[config.mk]
export PLATFORM = ihp-sg13g2
export DESIGN_NAME = pipe_ctrl_unit_flat
export DESIGN_NICKNAME = d
export VERILOG_FILES = /design/src/rtl/pipe_ctrl_unit_if.sv /design/src/rtl/pipe_ctrl_unit.sv /design/src/flat_wrapper.sv
export SDC_FILE = /design/constraint.sdc
export NUM_CORES = 1
export LEC_CHECK = 0
export BUFFER_PORTS_ARGS = -buffer_cell sg13g2_buf_2
export CAP_MARGIN = 20
export CORE_MARGIN = 30
export CORE_UTILIZATION = 40
export CTS_CLUSTER_DIAMETER = 30
export DETAILED_ROUTE_END_ITERATION = 8
export SYNTH_ARGS = -nofsm -noshare
export SYNTH_HDL_FRONTEND = slang
export SYNTH_SLANG_ARGS = --single-unit
[constraint.sdc]
create_clock -name clk -period 1.4 [get_ports clk]
set_input_delay 0.21 -clock clk [delete_from_list [all_inputs] [get_ports clk]]
set_output_delay 0.21 -clock clk [all_outputs]
set_load 0.05 [all_outputs]
[src/rtl/pipe_ctrl_unit_if.sv]
// Pipeline-control signal bundle between the datapath stages and pipe_ctrl_unit.
interface pipe_ctrl_unit_if #(
  parameter int unsigned CNT_W = 16
);
  logic             id_valid;
  logic [3:0]       id_cond;
  logic [3:0]       id_src1;
  logic [3:0]       id_src2;
  logic             id_two_src;
  logic             exe_wb_en;
  logic             mem_wb_en;
  logic [3:0]       exe_dest;
  logic [3:0]       mem_dest;
  logic             exe_s;
  logic [3:0]       exe_status_out;
  logic             exe_b;
  logic             mem_access;
  logic             mem_ready;
  logic [3:0]       status;
  logic             cond_pass;
  logic             hazard_stall;
  logic             flush;
  logic             freeze;
  logic             mem_timeout;
  logic [CNT_W-1:0] stall_cnt;

  modport slave (
    input  id_valid, id_cond, id_src1, id_src2, id_two_src,
    input  exe_wb_en, mem_wb_en, exe_dest, mem_dest,
    input  exe_s, exe_status_out, exe_b, mem_access, mem_ready,
    output status, cond_pass, hazard_stall, flush, freeze, mem_timeout, stall_cnt
  );

  modport master (
    output id_valid, id_cond, id_src1, id_src2, id_two_src,
    output exe_wb_en, mem_wb_en, exe_dest, mem_dest,
    output exe_s, exe_status_out, exe_b, mem_access, mem_ready,
    input  status, cond_pass, hazard_stall, flush, freeze, mem_timeout, stall_cnt
  );
endinterface

[src/rtl/pipe_ctrl_unit.sv]
// Pipeline sequencing controller: status flags, condition check, RAW stall,
// branch flush, memory-wait freeze with timeout FSM and debug stall counter.
module pipe_ctrl_unit #(
  parameter int unsigned TIMEOUT = 255,
  parameter int unsigned CNT_W   = 16
) (
  input  logic clk,
  input  logic rst,
  pipe_ctrl_unit_if.slave bus
);
  typedef enum logic {S_RUN, S_WAIT} state_t;

  localparam logic [CNT_W-1:0] TMO = CNT_W'(TIMEOUT);

  state_t           state_q, state_d;
  logic [CNT_W-1:0] wait_cnt_q, wait_cnt_d;
  logic [CNT_W-1:0] stall_cnt_q, stall_cnt_d;
  logic             timeout_q, timeout_d;
  logic [3:0]       status_q, status_d;

  logic freeze, flush, raw, hazard_stall, cond_pass;
  logic z, c, n, v;

  assign {z, c, n, v} = status_q;

  always_comb begin
    freeze       = bus.mem_access & ~bus.mem_ready;
    flush        = bus.exe_b & ~freeze;
    raw          = bus.id_valid &
                   ((bus.exe_wb_en & (bus.id_src1 == bus.exe_dest)) |
                    (bus.mem_wb_en & (bus.id_src1 == bus.mem_dest)) |
                    (bus.id_two_src &
                     ((bus.exe_wb_en & (bus.id_src2 == bus.exe_dest)) |
                      (bus.mem_wb_en & (bus.id_src2 == bus.mem_dest)))));
    hazard_stall = raw & ~flush & ~freeze;
  end

  always_comb begin
    cond_pass = 1'b0;
    case (bus.id_cond)
      4'h0: cond_pass = z;
      4'h1: cond_pass = ~z;
      4'h2: cond_pass = c;
      4'h3: cond_pass = ~c;
      4'h4: cond_pass = n;
      4'h5: cond_pass = ~n;
      4'h6: cond_pass = v;
      4'h7: cond_pass = ~v;
      4'h8: cond_pass = c & ~z;
      4'h9: cond_pass = ~c | z;
      4'hA: cond_pass = (n == v);
      4'hB: cond_pass = (n != v);
      4'hC: cond_pass = ~z & (n == v);
      4'hD: cond_pass = z | (n != v);
      4'hE: cond_pass = 1'b1;
      default: cond_pass = 1'b0;
    endcase
  end

  always_comb begin
    state_d     = state_q;
    wait_cnt_d  = wait_cnt_q;
    timeout_d   = timeout_q;
    status_d    = status_q;
    stall_cnt_d = stall_cnt_q;

    if (bus.exe_s && !freeze) status_d = bus.exe_status_out;
    if ((hazard_stall || freeze) && (stall_cnt_q != '1)) stall_cnt_d = stall_cnt_q + 1'b1;

    case (state_q)
      S_RUN: begin
        if (freeze) begin
          state_d    = S_WAIT;
          wait_cnt_d = CNT_W'(1);
        end
      end
      S_WAIT: begin
        if (bus.mem_ready || !bus.mem_access) begin
          state_d    = S_RUN;
          wait_cnt_d = '0;
        end else begin
          if (wait_cnt_q != '1) wait_cnt_d = wait_cnt_q + 1'b1;
          // Timeout only flags the condition; the access keeps waiting.
          if (wait_cnt_q >= TMO) timeout_d = 1'b1;
        end
      end
      default: state_d = S_RUN;
    endcase
  end

  always_ff @(posedge clk or posedge rst) begin
    if (rst) begin
      state_q     <= S_RUN;
      wait_cnt_q  <= '0;
      timeout_q   <= 1'b0;
      status_q    <= '0;
      stall_cnt_q <= '0;
    end else begin
      state_q     <= state_d;
      wait_cnt_q  <= wait_cnt_d;
      timeout_q   <= timeout_d;
      status_q    <= status_d;
      stall_cnt_q <= stall_cnt_d;
    end
  end

  assign bus.status       = status_q;
  assign bus.cond_pass    = cond_pass;
  assign bus.hazard_stall = hazard_stall;
  assign bus.flush        = flush;
  assign bus.freeze       = freeze;
  assign bus.mem_timeout  = timeout_q;
  assign bus.stall_cnt    = stall_cnt_q;
endmodule

[src/flat_wrapper.sv]
// flat-port wrapper written by rule: the top's interface ports become plain ports
module pipe_ctrl_unit_flat 
#(
  parameter int unsigned TIMEOUT = 255,
  parameter int unsigned CNT_W   = 16
)
  (clk, rst, bus_id_valid, bus_id_cond, bus_id_src1, bus_id_src2, bus_id_two_src, bus_exe_wb_en, bus_mem_wb_en, bus_exe_dest, bus_mem_dest, bus_exe_s, bus_exe_status_out, bus_exe_b, bus_mem_access, bus_mem_ready, bus_status, bus_cond_pass, bus_hazard_stall, bus_flush, bus_freeze, bus_mem_timeout, bus_stall_cnt);
  pipe_ctrl_unit_if #(.CNT_W(CNT_W)) bus_i ();
  input  logic clk;
  input  logic rst;
  input wire logic [$bits(bus_i.id_valid)-1:0] bus_id_valid;
  input wire logic [$bits(bus_i.id_cond)-1:0] bus_id_cond;
  input wire logic [$bits(bus_i.id_src1)-1:0] bus_id_src1;
  input wire logic [$bits(bus_i.id_src2)-1:0] bus_id_src2;
  input wire logic [$bits(bus_i.id_two_src)-1:0] bus_id_two_src;
  input wire logic [$bits(bus_i.exe_wb_en)-1:0] bus_exe_wb_en;
  input wire logic [$bits(bus_i.mem_wb_en)-1:0] bus_mem_wb_en;
  input wire logic [$bits(bus_i.exe_dest)-1:0] bus_exe_dest;
  input wire logic [$bits(bus_i.mem_dest)-1:0] bus_mem_dest;
  input wire logic [$bits(bus_i.exe_s)-1:0] bus_exe_s;
  input wire logic [$bits(bus_i.exe_status_out)-1:0] bus_exe_status_out;
  input wire logic [$bits(bus_i.exe_b)-1:0] bus_exe_b;
  input wire logic [$bits(bus_i.mem_access)-1:0] bus_mem_access;
  input wire logic [$bits(bus_i.mem_ready)-1:0] bus_mem_ready;
  output wire logic [$bits(bus_i.status)-1:0] bus_status;
  output wire logic [$bits(bus_i.cond_pass)-1:0] bus_cond_pass;
  output wire logic [$bits(bus_i.hazard_stall)-1:0] bus_hazard_stall;
  output wire logic [$bits(bus_i.flush)-1:0] bus_flush;
  output wire logic [$bits(bus_i.freeze)-1:0] bus_freeze;
  output wire logic [$bits(bus_i.mem_timeout)-1:0] bus_mem_timeout;
  output wire logic [$bits(bus_i.stall_cnt)-1:0] bus_stall_cnt;
  assign bus_i.id_valid = bus_id_valid;
  assign bus_i.id_cond = bus_id_cond;
  assign bus_i.id_src1 = bus_id_src1;
  assign bus_i.id_src2 = bus_id_src2;
  assign bus_i.id_two_src = bus_id_two_src;
  assign bus_i.exe_wb_en = bus_exe_wb_en;
  assign bus_i.mem_wb_en = bus_mem_wb_en;
  assign bus_i.exe_dest = bus_exe_dest;
  assign bus_i.mem_dest = bus_mem_dest;
  assign bus_i.exe_s = bus_exe_s;
  assign bus_i.exe_status_out = bus_exe_status_out;
  assign bus_i.exe_b = bus_exe_b;
  assign bus_i.mem_access = bus_mem_access;
  assign bus_i.mem_ready = bus_mem_ready;
  assign bus_status = bus_i.status;
  assign bus_cond_pass = bus_i.cond_pass;
  assign bus_hazard_stall = bus_i.hazard_stall;
  assign bus_flush = bus_i.flush;
  assign bus_freeze = bus_i.freeze;
  assign bus_mem_timeout = bus_i.mem_timeout;
  assign bus_stall_cnt = bus_i.stall_cnt;
  pipe_ctrl_unit #(.TIMEOUT(TIMEOUT), .CNT_W(CNT_W)) u_core (.clk(clk), .rst(rst), .bus(bus_i));
endmodule
## Word level (Yosys, flattened, before mapping)

Index checks and enable logic that the tools add are counted.

| storage, ports and cells | value |
|---|---|
| output and inout port bits | 25 |
| flip-flop bits (word level) | 38 |
| word-level logic and storage cells | 75 |
| bits of input ports | 34 |

| cells by class | value |
|---|---|
| add/sub/neg operators | 2 |
| equality and inequality tests | 24 |
| reductions and logical operators | 9 |
| magnitude comparators | 1 |
| bitwise operators | 26 |
| mux-type cells | 8 |

Operators by type and width:

| operator | number |
|---|---|
| 16-bit two-way mux | 3 |
| 16-bit by 1-bit adder with 16-bit output, second input constant | 2 |
| 16-bit inequality test, second input constant | 2 |
| 16-bit case mux with 2 select lines | 1 |
| 4-bit == test, second input constant | 7 |
| 4-bit by 3-bit == test with 1-bit output, second input constant | 4 |
| 4-bit == test | 4 |
| 16-bit by 8-bit greater-or-equal comparator with 1-bit output, second input constant | 1 |
| 1-bit case mux with 15 select lines | 1 |
| 1-bit AND | 12 |
| 1-bit inverter | 9 |
| 4-bit by 2-bit == test with 1-bit output, second input constant | 2 |
| 1-bit OR | 5 |
| 4-bit by 1-bit == test with 1-bit output, second input constant | 1 |
| 4-bit logical NOT | 1 |
| 3-bit inequality test, second input constant | 1 |
| 3-bit AND reduction | 1 |
| 1-bit logical AND | 2 |
| 1-bit logical NOT | 2 |
| 1-bit logical OR | 2 |
| 1-bit two-way mux | 2 |
| 2-bit by 1-bit inequality test with 1-bit output, second input constant | 1 |
| 1-bit case mux with 2 select lines | 1 |
| 2-bit AND reduction | 1 |
| other kinds (2) | 2 |

## Depth between registers and ports, before layout

Gate-level depths: netlist of the first run.

| logic depth | value |
|---|---|
| depth in word-level cells | 10 |
| depth in mapped cells | 8 |
| mapped depth without buffers | 7 |

## Least setup slack after synthesis of the first run

Ideal clock, no wire load.

| timing | value |
|---|---|
| kind | register -> register |
| from | register u_core.stall_cnt_q[2] (netlist: u_core.bus.stall_cnt[2]) |
| to | register u_core.stall_cnt_q[14] (netlist: u_core.bus.stall_cnt[14]) |
| data arrival time | 1266 ps |
| slack | 10 ps |
| stages on the path, launching flop included | 7 |
| library setup time | 124 ps |
| path through | dfrbpq_1 -> nand4_1 -> buf_2 -> nor3_2 -> nand4_1 -> a21oi_1 -> mux2_1 |

| on the way | value |
|---|---|
| word-level cells in the longest chain between the ends | 2 |
| elaborated cells between the ends (all ways) | 3 |
| classes of those cells | add/sub (1); eq/ne (1); reduce/logical (1) |

Ends and longest elaborated chain:

| element | RTL line | source |
|---|---|---|
| from (decl) | pipe_ctrl_unit.sv:17 | `logic [CNT_W-1:0] stall_cnt_q, stall_cnt_d;` |
| from (signal assigned) | pipe_ctrl_unit.sv:103 | `stall_cnt_q <= stall_cnt_d;` |
| parallel branches: the longest is 2 deep, another holds 16-bit by 1-bit adder with 16-bit output | -- |  |

Parallel ways; which one is timed is not known.
A chain may end at the register's enable or synchronous reset.

## Final worst setup path of the first run

| timing | value |
|---|---|
| from | register u_core.status_q[1] (netlist: u_core.bus.status[1]) |
| to | output bus_cond_pass |

| on the way | value |
|---|---|
| word-level cells in the longest chain between the ends | 3 |
| elaborated cells between the ends (all ways) | 6 |
| classes of those cells | eq/ne (2); mux (1); bitwise (3) |

Ends and longest elaborated chain:

| element | RTL line | source |
|---|---|---|
| from (decl) | pipe_ctrl_unit.sv:19 | `logic [3:0] status_q, status_d;` |
| from (signal assigned) | pipe_ctrl_unit.sv:102 | `status_q <= status_d;` |
| 1-bit inequality test or 1-bit == test (tied branches) | -- |  |
| 1-bit OR or 1-bit AND (tied branches) | pipe_ctrl_unit.sv:54, pipe_ctrl_unit.sv:53 |  |
| 1-bit case mux with 15 select lines * | pipe_ctrl_unit.sv:40 | `case (bus.id_cond)` |
| to (decl) | flat_wrapper.sv:26 | `output wire logic [$bits(bus_i.cond_pass)-1:0] bus_cond_pass;` |

Every way passes the cells marked *; elsewhere a longest branch is shown, timed or not.

==> results.toml, run 1 <==
[run_status]
status = "completed"

[route]
drt-wirelength-per-cell_um = 25.3
drt_wl_total_um = 9020
metal2Wirelength_um = 4570
vias = 2149
drtIter0Drc = 113
dr.pass1.iters = 4
postRouteAntennaNets = 0
metal4_length_um = 68
drcViolationCount = 0
via_per_inst = 6.02
dr_wl_metal3_um = 4380

[final_layout]
ff_latch_area_sq_um = 1860
syn_to_final_growth_pct = 21.4
antennaDiodeCount = 0
n_fill_cell = 604
fin_cells = 357
layout-drive-gt1-share_pct = 21.6
final_nets = 391
multi_input_area_sq_um = 2120
fin_area_sq_um = 5000

[place]
place_area_sq_um = 4840
dp_hpwl_um = 7390
io_buffers = 58
dp.cells = 344
gp_congestion = 0.552
dpl_worst_slack_ns = 0.0420

[sta]
finalSetupViolCount = 0
period_minus_slack_ns = 1.30
tightest_slew_ns = 0.214
setup_tns_ns = 0
clock.fmax_ghz = 0.767
setup_slack_ns = 0.0964
slew_headroom_pct = 91.5
fin_skew_ns = 0.00789
min_period_over_period_pct = 93.1
drv_fanout = 0
maxSlewViolCount = 0
hold_viol_final = 0

[die]
die_h_um = 162
io-pin-count = 59
row_count = 26
die_area_sq_um = 26100
die_x_um = 162
initial_utilization_pct = 41.6
core-area_sq_um = 9910
taps = 0

[global_routing]
grt_overflow = 0
grt_usage_pct = 4.79
grt_pass1_wl_um = 14300
grt_max_degree = 9
grt_pass1_vias = 2284
antenna_found_initial = 0

[critical_path]
cp.arrival_ns = 1.09
endpoint_kind = "output port"
critical_path.startpoint_type = "flip-flop"
critPathMaxFanout = 4
crit_type = "flip-flop to output port"
cp_data_required_time_ns = 1.19

[synth]
synth_xor_area_share_pct = 8.80
synth_comb_area_leader = "simple AND/OR/NAND/NOR gates"
synth_cells = 260
synth_warnings = 1
synth.cell_area_sq_um = 4120
synth_flop_cell = "dfrbpq_1"
avgSynthCellArea_sq_um = 15.9
synthSimpleGateAreaFrac_pct = 23.7
yosys.cell_count.top_type = "dfrbpq_1"
yosysTopAreaCell = "dfrbpq_1"
synthTopCellsByArea = "dfrbpq_1 (45%), xor2_1 (6.3%), o21ai_1 (5.9%)"
syn-num-nets = 294
synth_seq_area_share_pct = 45.2
synth.distinct_cells = 31
ys_ff_latch = 38
synth_top_area_share_pct = 45.2
synth_common_cells = "dfrbpq_1 (38), o21ai_1 (27), nand2_1 (24)"
synthMuxAreaShare_pct = 4.45
synth-compound-area-share_pct = 14.4

[pwr]
switchingPower_w = 0.000801
leakage_nw = 325
seqPwrFrac_pct = 58.5
p_sw_share_pct = 27.4
comb_power_share_pct = 25.0
ir_drop_mv = 3.67
powerDensity_nw_per_um2 = 585
p_total_w = 0.00293
power.internal_w = 0.00213
p_clk_share_pct = 16.4

[clocking]
clk_pin_slew_ns = 0.04
cts_buffers = 9
tritoncts = "built"
clk_latency_ns = 0.23
cts_root_buf = "buf_4"
htree_levels = 3
clockBufferDepth = 2
clock-sinks = 38

[run]
drv_cap = 0

[min_path]
worstHoldPathType = "input port to flip-flop"
cell families after synthesis:
kind of cell              count (synthesis)
AOI/OAI and AO/OA                        60
xor gates and xnor gates                 25
buffers and inverters                    20
and+or+nand+nor                         108
muxes                                     9
DFF                                      38
critical path, cell delays in order (launching register included):
cell and delay (ns):
dfrbpq_1 0.22, xnor2_1 0.12, a21oi_1 0.09, o21ai_1 0.10, a21oi_1 0.09, xnor2_1 0.10, buf_4 0.15
metrics by stage:
step / util [%] / hold WS (ns)
after floorplan: - / 0.276
after global placement: 48.9 / 0.276
after detailed placement: 48.9 / 0.279
after CTS: 50.3 / 0.172
after global routing: 50.5 / 0.155
final: 50.5 / 0.180
power groups by stage:
stage | clock [W] | combinational [W] | sequential (W)
6_report | 0.000482 | 0.000734 | 0.00171
3_3_place_gp | 0 | 0.000734 | 0.00173
4_1_cts | 0.000496 | 0.000744 | 0.00172
3_5_place_dp | 0 | 0.000743 | 0.00173
5_1_grt | 0.000536 | 0.000796 | 0.00173
2_1_floorplan | 0 | 0.000268 | 0.00194
sequential cells by signal (all words and copies together), names as in the netlist:
signal,count
u_core.state_q,1
u_core.wait_cnt_q,16
u_core.bus.stall_cnt,16
u_core.bus.status,4
u_core.bus.mem_timeout,1
layout by cell type (no fill, tap or decap), types with 2 or more instances in the layout:
cell / Yosys / final
a22oi_1: 6 / 6
a21oi_1: 18 / 18
buf_4: 0 / 10
nor4_1: 3 / 3
xor2_1: 18 / 18
a21o_1: 5 / 5
nand3_1: 16 / 16
nand4_1: 11 / 11
nor2_1: 18 / 18
mux2_1: 8 / 8
nor3_1: 10 / 10
o21ai_1: 27 / 27
nand2_1: 24 / 24
inv_1: 13 / 15
nand3b_1: 2 / 2
a221oi_1: 4 / 4
and2_1: 7 / 7
buf_1: 3 / 28
nand2b_1: 6 / 6
buf_2: 3 / 63
dfrbpq_1: 38 / 38
and3_1: 4 / 4
xnor2_1: 7 / 7
path summary, 6_finish.rpt:
path                                          from                      end  slack [ns]  depth (start not counted)
setup / recovery              u_core.bus.status[1]            bus_cond_pass         0.1                          6
hold / removal               bus_exe_status_out[2]     u_core.bus.status[2]        0.18                          2
setup reg to reg           u_core.bus.stall_cnt[0]  u_core.bus.stall_cnt[9]        0.12                          6
hold reg to reg             u_core.bus.mem_timeout   u_core.bus.mem_timeout        0.29                          1
max in group asynchronous                      rst  u_core.bus.stall_cnt[7]        0.78                          4
min in group asynchronous                      rst    u_core.wait_cnt_q[10]        0.26                          2
routing by layer:
metal / global-route usage [%] / vias up / part of all wire, %
Metal5: 0 / - / 0
Metal4: 0 / 0 / 0.75
Metal3: 8.11 / 19 / 49
Metal2: 11.4 / 975 / 51
Metal1: - / 1155 / -
final cells by class:
cell class	instances	area share, %
Clock buffer	9	2.61
Multi-Input combinational cell	202	42.3
Sequential cell	38	37.2
Timing Repair Buffer	93	16.2
Inverter	13	1.41
Clock inverter	2	0.218
repair_timing:
action,CTS,global route
hold buffers,0,0
endpoints found under the setup margin,0,9
setup buffers,0,2
gates resized for setup,0,1
(Power assumes the default switching activity.)
==> inputs of run 2 (changes only) <==
--- a/config.mk
+++ b/config.mk
@@ -5,7 +5,7 @@
 export SDC_FILE = /design/constraint.sdc
 export NUM_CORES = 1
 export LEC_CHECK = 0
-export BUFFER_PORTS_ARGS = -buffer_cell sg13g2_buf_2
+export BUFFER_PORTS_ARGS = -buffer_cell sg13g2_buf_4
 export CAP_MARGIN = 20
 export CORE_MARGIN = 30
 export CORE_UTILIZATION = 40
==> constraint.sdc (replaced) <==
create_clock -name clk -period 1.4 [get_ports clk]
set_input_delay 0.21 -clock clk [delete_from_list [all_inputs] [get_ports clk]]
set_output_delay 0.21 -clock clk [all_outputs]
set_load 0.1 [all_outputs]
==> run 2 against run 1 <==
  * Combinational power is 42% higher
  * Worst setup slack better by 0.0049 ns
  * Sequential share of layout area is 1.9 points lower
  * Global-route usage hardly changed
  * Clock skew is 0.0026 ns lower
  * Fmax is 0.38% higher
  * Power is 14% higher
  * Critical endpoint is now u_core.bus.stall_cnt[9]
  * Largest cell class unchanged
==> results.toml, run 2 (synthesized netlist as in run 1, its figures left out) <==
[run_status]
status = "completed"

[die]
initial_utilization_pct = 41.6
taps = 0
io-pin-count = 59
row_count = 26
die_area_sq_um = 26100
die_x_um = 162
die_h_um = 162
core-area_sq_um = 9910

[place]
dp.cells = 342
dp_hpwl_um = 7450
gp_congestion = 0.551
dpl_worst_slack_ns = 0.0561
io_buffers = 58

[sta]
setup_tns_ns = 0
slew_headroom_pct = 89.1
min_period_over_period_pct = 92.8
drv_fanout = 0
setup_slack_ns = 0.101
rsz0062_at_grt = "false"
finalSetupViolCount = 0
period_minus_slack_ns = 1.30
clock.fmax_ghz = 0.770
maxSlewViolCount = 0
fin_skew_ns = 0.00525
tightest_slew_ns = 0.273
hold_viol_final = 0

[clocking]
cts_buffers = 9
clk_latency_ns = 0.23
postCtsHoldBufs = 0
clockBufferDepth = 2
cts_root_buf = "buf_4"
clock-sinks = 38
htree_levels = 3
tritoncts = "built"
clk_pin_slew_ns = 0.04

[global_routing]
grt_usage_pct = 4.84
grt_pass1_vias = 2247
grt_pass1_wl_um = 14100
grt_max_degree = 9
grt_overflow = 0
antenna_found_initial = 0

[final_layout]
syn_to_final_growth_pct = 29.9
mostFrequentLayoutCells = "buf_4 (66), buf_1 (30), o21ai_1 (27), nand2_1 (24), dfrbpq_1 (23)"
fin_cells = 357
antennaDiodeCount = 0
final_nets = 387
n_fill_cell = 564
final_common_cell = "buf_4"
layout-drive-gt1-share_pct = 25.8

[critical_path]
endpoint_kind = "flip-flop"
critical_path.startpoint_type = "flip-flop"
cp_top_family = "simple AND/OR/NAND/NOR gates"
critPathMaxFanout = 7
path_cells = "nand4_1 > nor3_2 > buf_2 > a221oi_1 > nand2b_1 > xor2_1"
cp_slowest_cell = "nand4_1"
cpPeakStageDelay_ns = 0.25
path_buf_inv = 1
crit_type = "flip-flop to flip-flop"
cp_data_required_time_ns = 1.51
cp.arrival_ns = 1.41

[route]
drcViolationCount = 0
drt_wl_total_um = 8940
vias = 2134
dr.pass1.iters = 4
via_per_inst = 5.98
drtIter0Drc = 140
drt-wirelength-per-cell_um = 25.0
postRouteAntennaNets = 0

[pwr]
powerDensity_nw_per_um2 = 622
ir_drop_mv = 6.10
leakage_nw = 318

[min_path]
worstHoldPathType = "input port to flip-flop"

[run]
drv_cap = 0
==> run 2: changes by cell type in the layout (fill, tap and decap cells not counted), moves of 2 or more <==
cell	before	now
nor2_1	18	16
buf_2	63	4
dfrbpq_2	0	15
buf_4	10	66
nor2_2	0	2
buf_1	28	30
dfrbpq_1	38	23
==> run 2: path summary, 6_finish.rpt <==
kind / cells after the start / slack, ns / from / to
min in group asynchronous: 2 / 0.33 / rst / u_core.wait_cnt_q[8]
worst max register to register: 6 / 0.10 / u_core.bus.stall_cnt[2] / u_core.bus.stall_cnt[9]
worst min register to register: 1 / 0.29 / u_core.bus.mem_timeout / u_core.bus.mem_timeout
max in group asynchronous: 4 / 0.76 / rst / u_core.bus.stall_cnt[14]
worst max-delay path: 6 / 0.10 / u_core.bus.stall_cnt[2] / u_core.bus.stall_cnt[9]
worst min-delay path: 2 / 0.18 / bus_exe_status_out[3] / u_core.bus.status[3]
==> run 2: layout make-up <==
type,instances,area [sq um],area share (%)
clock buffers,13,160,2.98
clock inverters,2,10.9,0.203
inverters,13,70.8,1.32
multi-input cells,202,2120,39.7
flip-flops and latches,38,1890,35.3
repair buffers,89,1100,20.5
==> run 2: per-layer routing <==
layer | vias up | routed length (um) | track usage [%] | share of wire (%)
Metal4 | 0 | 113 | 0 | 1.3
Metal1 | 1149 | - | - | -
Metal5 | - | 0 | 0 | 0
Metal2 | 959 | 4300 | 10.9 | 48
Metal3 | 26 | 4520 | 8.67 | 51
==> run 2: metrics by stage <==
step                      hold slack (ns)  power, W  utilization (%)  instance area, sq um
after floorplan                     0.276   0.00249                -                  4160
after global placement              0.272   0.00282             52.2                  5170
after detailed placement            0.281   0.00283             52.2                  5170
after CTS                           0.165   0.00335             53.9                  5340
after global routing                0.146   0.00346             54.0                  5350
final                               0.177   0.00333             54.0                  5350
==> run 2: timing repair <==
item	CTS	global route
setup buffers	0	0
endpoints found under the setup margin	0	4
resized for setup	0	2
==> run 2: worst register-to-register path, stage delays in order, from the launching register on <==
cell,delay [ns]
dfrbpq_2,0.22
nand4_1,0.25
nor3_2,0.23
buf_2,0.17
a221oi_1,0.09
nand2b_1,0.12
xor2_1,0.10
==> run 2: power by group <==
group | switching [W] | internal, W
clock | 0.000248 | 0.000272
sequential | 0.000109 | 0.00166
combinational | 0.000703 | 0.000339
total | 0.00106 | 0.00227
==> inputs of run 3 (changes only) <==
--- a/config.mk
+++ b/config.mk
@@ -11,6 +11,7 @@
 export CORE_UTILIZATION = 40
 export CTS_CLUSTER_DIAMETER = 30
 export DETAILED_ROUTE_END_ITERATION = 8
+export PLACE_DENSITY_LB_ADDON = 0.15
 export SYNTH_ARGS = -nofsm -noshare
 export SYNTH_HDL_FRONTEND = slang
 export SYNTH_SLANG_ARGS = --single-unit
==> run 3 against run 2 <==
  * Combinational power is essentially flat
  * Critical path depth grew 1
  * Count of clock-buffer cells in the layout is the same
  * Worst hold slack lost 0.0017 ns
  * Design area grew 0.20%
  * Sequential cell count is the same
  * Power grew 0.43%
  * Non-clock buffer count grew 2
==> results.toml, run 3 (synthesized netlist as in run 1, its figures left out) <==
[global_routing]
grt_overflow = 0
antenna_found_initial = 0
grt_usage_pct = 4.78
grt_pass1_vias = 2230
grt_max_degree = 9
grt_pass1_wl_um = 14000

[clocking]
cts_root_buf = "buf_4"
clk_latency_ns = 0.23
clockBufferDepth = 2
clk_pin_slew_ns = 0.04
cts_buffers = 9
clock-sinks = 38
tritoncts = "built"
htree_levels = 3

[critical_path]
crit_type = "flip-flop to flip-flop"
cpPeakStageDelay_ns = 0.22
critPathMaxFanout = 5
cp_data_required_time_ns = 1.51
endpoint_kind = "flip-flop"
cp.arrival_ns = 1.41
path_cells = "nand4_1 > buf_2 > nor2_1 > nand3_1 > nor3_1 > o21ai_1 > mux2_1"
cp_slowest_cell = "dfrbpq_2"
critical_path.startpoint_type = "flip-flop"

[sta]
setup_slack_ns = 0.101
slew_headroom_pct = 90.6
hold_viol_final = 0
fin_skew_ns = 0.00408
finalSetupViolCount = 0
drv_fanout = 0
maxSlewViolCount = 0
min_period_over_period_pct = 92.8
clock.fmax_ghz = 0.770
tightest_slew_ns = 0.235
period_minus_slack_ns = 1.30

[place]
io_buffers = 58
dpl_worst_slack_ns = 0.0554
gp_congestion = 0.530
dp.cells = 342
dp_hpwl_um = 7330

[final_layout]
final_nets = 389
antennaDiodeCount = 0
finish.utilization_pct = 54.2
final_common_cell = "buf_4"
fin_cells = 359
layout-drive-gt1-share_pct = 26.2
mostFrequentLayoutCells = "buf_4 (67), buf_1 (31), o21ai_1 (27), nand2_1 (24), dfrbpq_1 (23)"
syn_to_final_growth_pct = 30.1

[route]
dr.pass1.iters = 6
vias = 2148
metal4_length_um = 106
postRouteAntennaNets = 0
via_per_inst = 5.98
drcViolationCount = 0
drtIter0Drc = 148
drt-wirelength-per-cell_um = 25.0
dr_wl_metal3_um = 4300
drt_wl_total_um = 8980
metal2Wirelength_um = 4560

[die]
io-pin-count = 59
row_count = 26
taps = 0
die_h_um = 162
core-area_sq_um = 9910
die_area_sq_um = 26100
initial_utilization_pct = 41.6
die_x_um = 162

[pwr]
ir_drop_mv = 12.9
powerDensity_nw_per_um2 = 623
p_total_w = 0.00334
leakage_nw = 312

[run]
drv_cap = 0

[run_status]
status = "completed"

[min_path]
worstHoldPathType = "input port to flip-flop"
==> run 3: cell types whose count changed in the layout (fill, tap and decap cells not counted), sizes merged <==
cell	change
buf	+2
==> run 3: worst max-delay path, delay by kind of cell (launching register included) <==
kind                   cells  cell delay (ns)
AND/OR/NAND/NOR            4             0.56
flip-flops                 1             0.22
multiplexers               1             0.16
buffers and inverters      1             0.12
AO/OA/AOI/OAI              1             0.12
==> run 3: cell type report <==
| class | instances | area [sq um] |
|---|---|---|
| inverter | 13 | 70.8 |
| clock buffer | 13 | 160 |
| timing repair buffer | 91 | 1110 |
| fill | 575 | 4540 |
| sequential | 38 | 1890 |
| clock inverter | 2 | 10.9 |
| multi-input combinational | 202 | 2130 |
==> run 3: final timing paths <==
kind                       depth (start not counted)  slack (ns)                    start                  endpoint
min reg2reg                                        1        0.29  u_core.bus.stall_cnt[3]   u_core.bus.stall_cnt[3]
min                                                2        0.18    bus_exe_status_out[2]      u_core.bus.status[2]
max reg2reg                                        7        0.10  u_core.bus.stall_cnt[0]  u_core.bus.stall_cnt[13]
max in group asynchronous                          3        0.77                      rst  u_core.bus.stall_cnt[14]
min in group asynchronous                          2        0.33                      rst     u_core.wait_cnt_q[12]
max                                                7        0.10  u_core.bus.stall_cnt[0]  u_core.bus.stall_cnt[13]
==> run 3: through the flow <==
| stage | cell area, sq um | hold slack [ns] | TNS [ns] |
|---|---|---|---|
| after global routing | 5370 | 0.143 | -0.00288 |
| after detailed placement | 5160 | 0.275 | 0 |
| after floorplan | 4160 | 0.276 | -0.191 |
| after CTS | 5330 | 0.158 | 0 |
| final | 5370 | 0.175 | 0 |
| after global placement | 5160 | 0.275 | 0 |
==> run 3: timing repair <==
action,in CTS,in global routing
gates resized for setup,0,3
endpoints found under the setup margin,0,15
setup buffers,0,2
hold buffers,0,0
==> run 3: power breakdown <==
group          internal, W  total, W  switching, W
Combinational     0.000338   0.00105      0.000707
Clock             0.000272  0.000533      0.000261
Sequential         0.00166   0.00176      0.000107
Total              0.00227   0.00334       0.00107
==> run 3: routing by layer <==
| layer | GRT usage (%) | up-vias | share of wire (%) |
|---|---|---|---|
| Metal1 | - | 1157 | - |
| Metal2 | 11.2 | 956 | 51 |
| Metal3 | 8.26 | 31 | 48 |
| Metal4 | 0 | 4 | 1.2 |
| Metal5 | 0 | - | 0.067 |
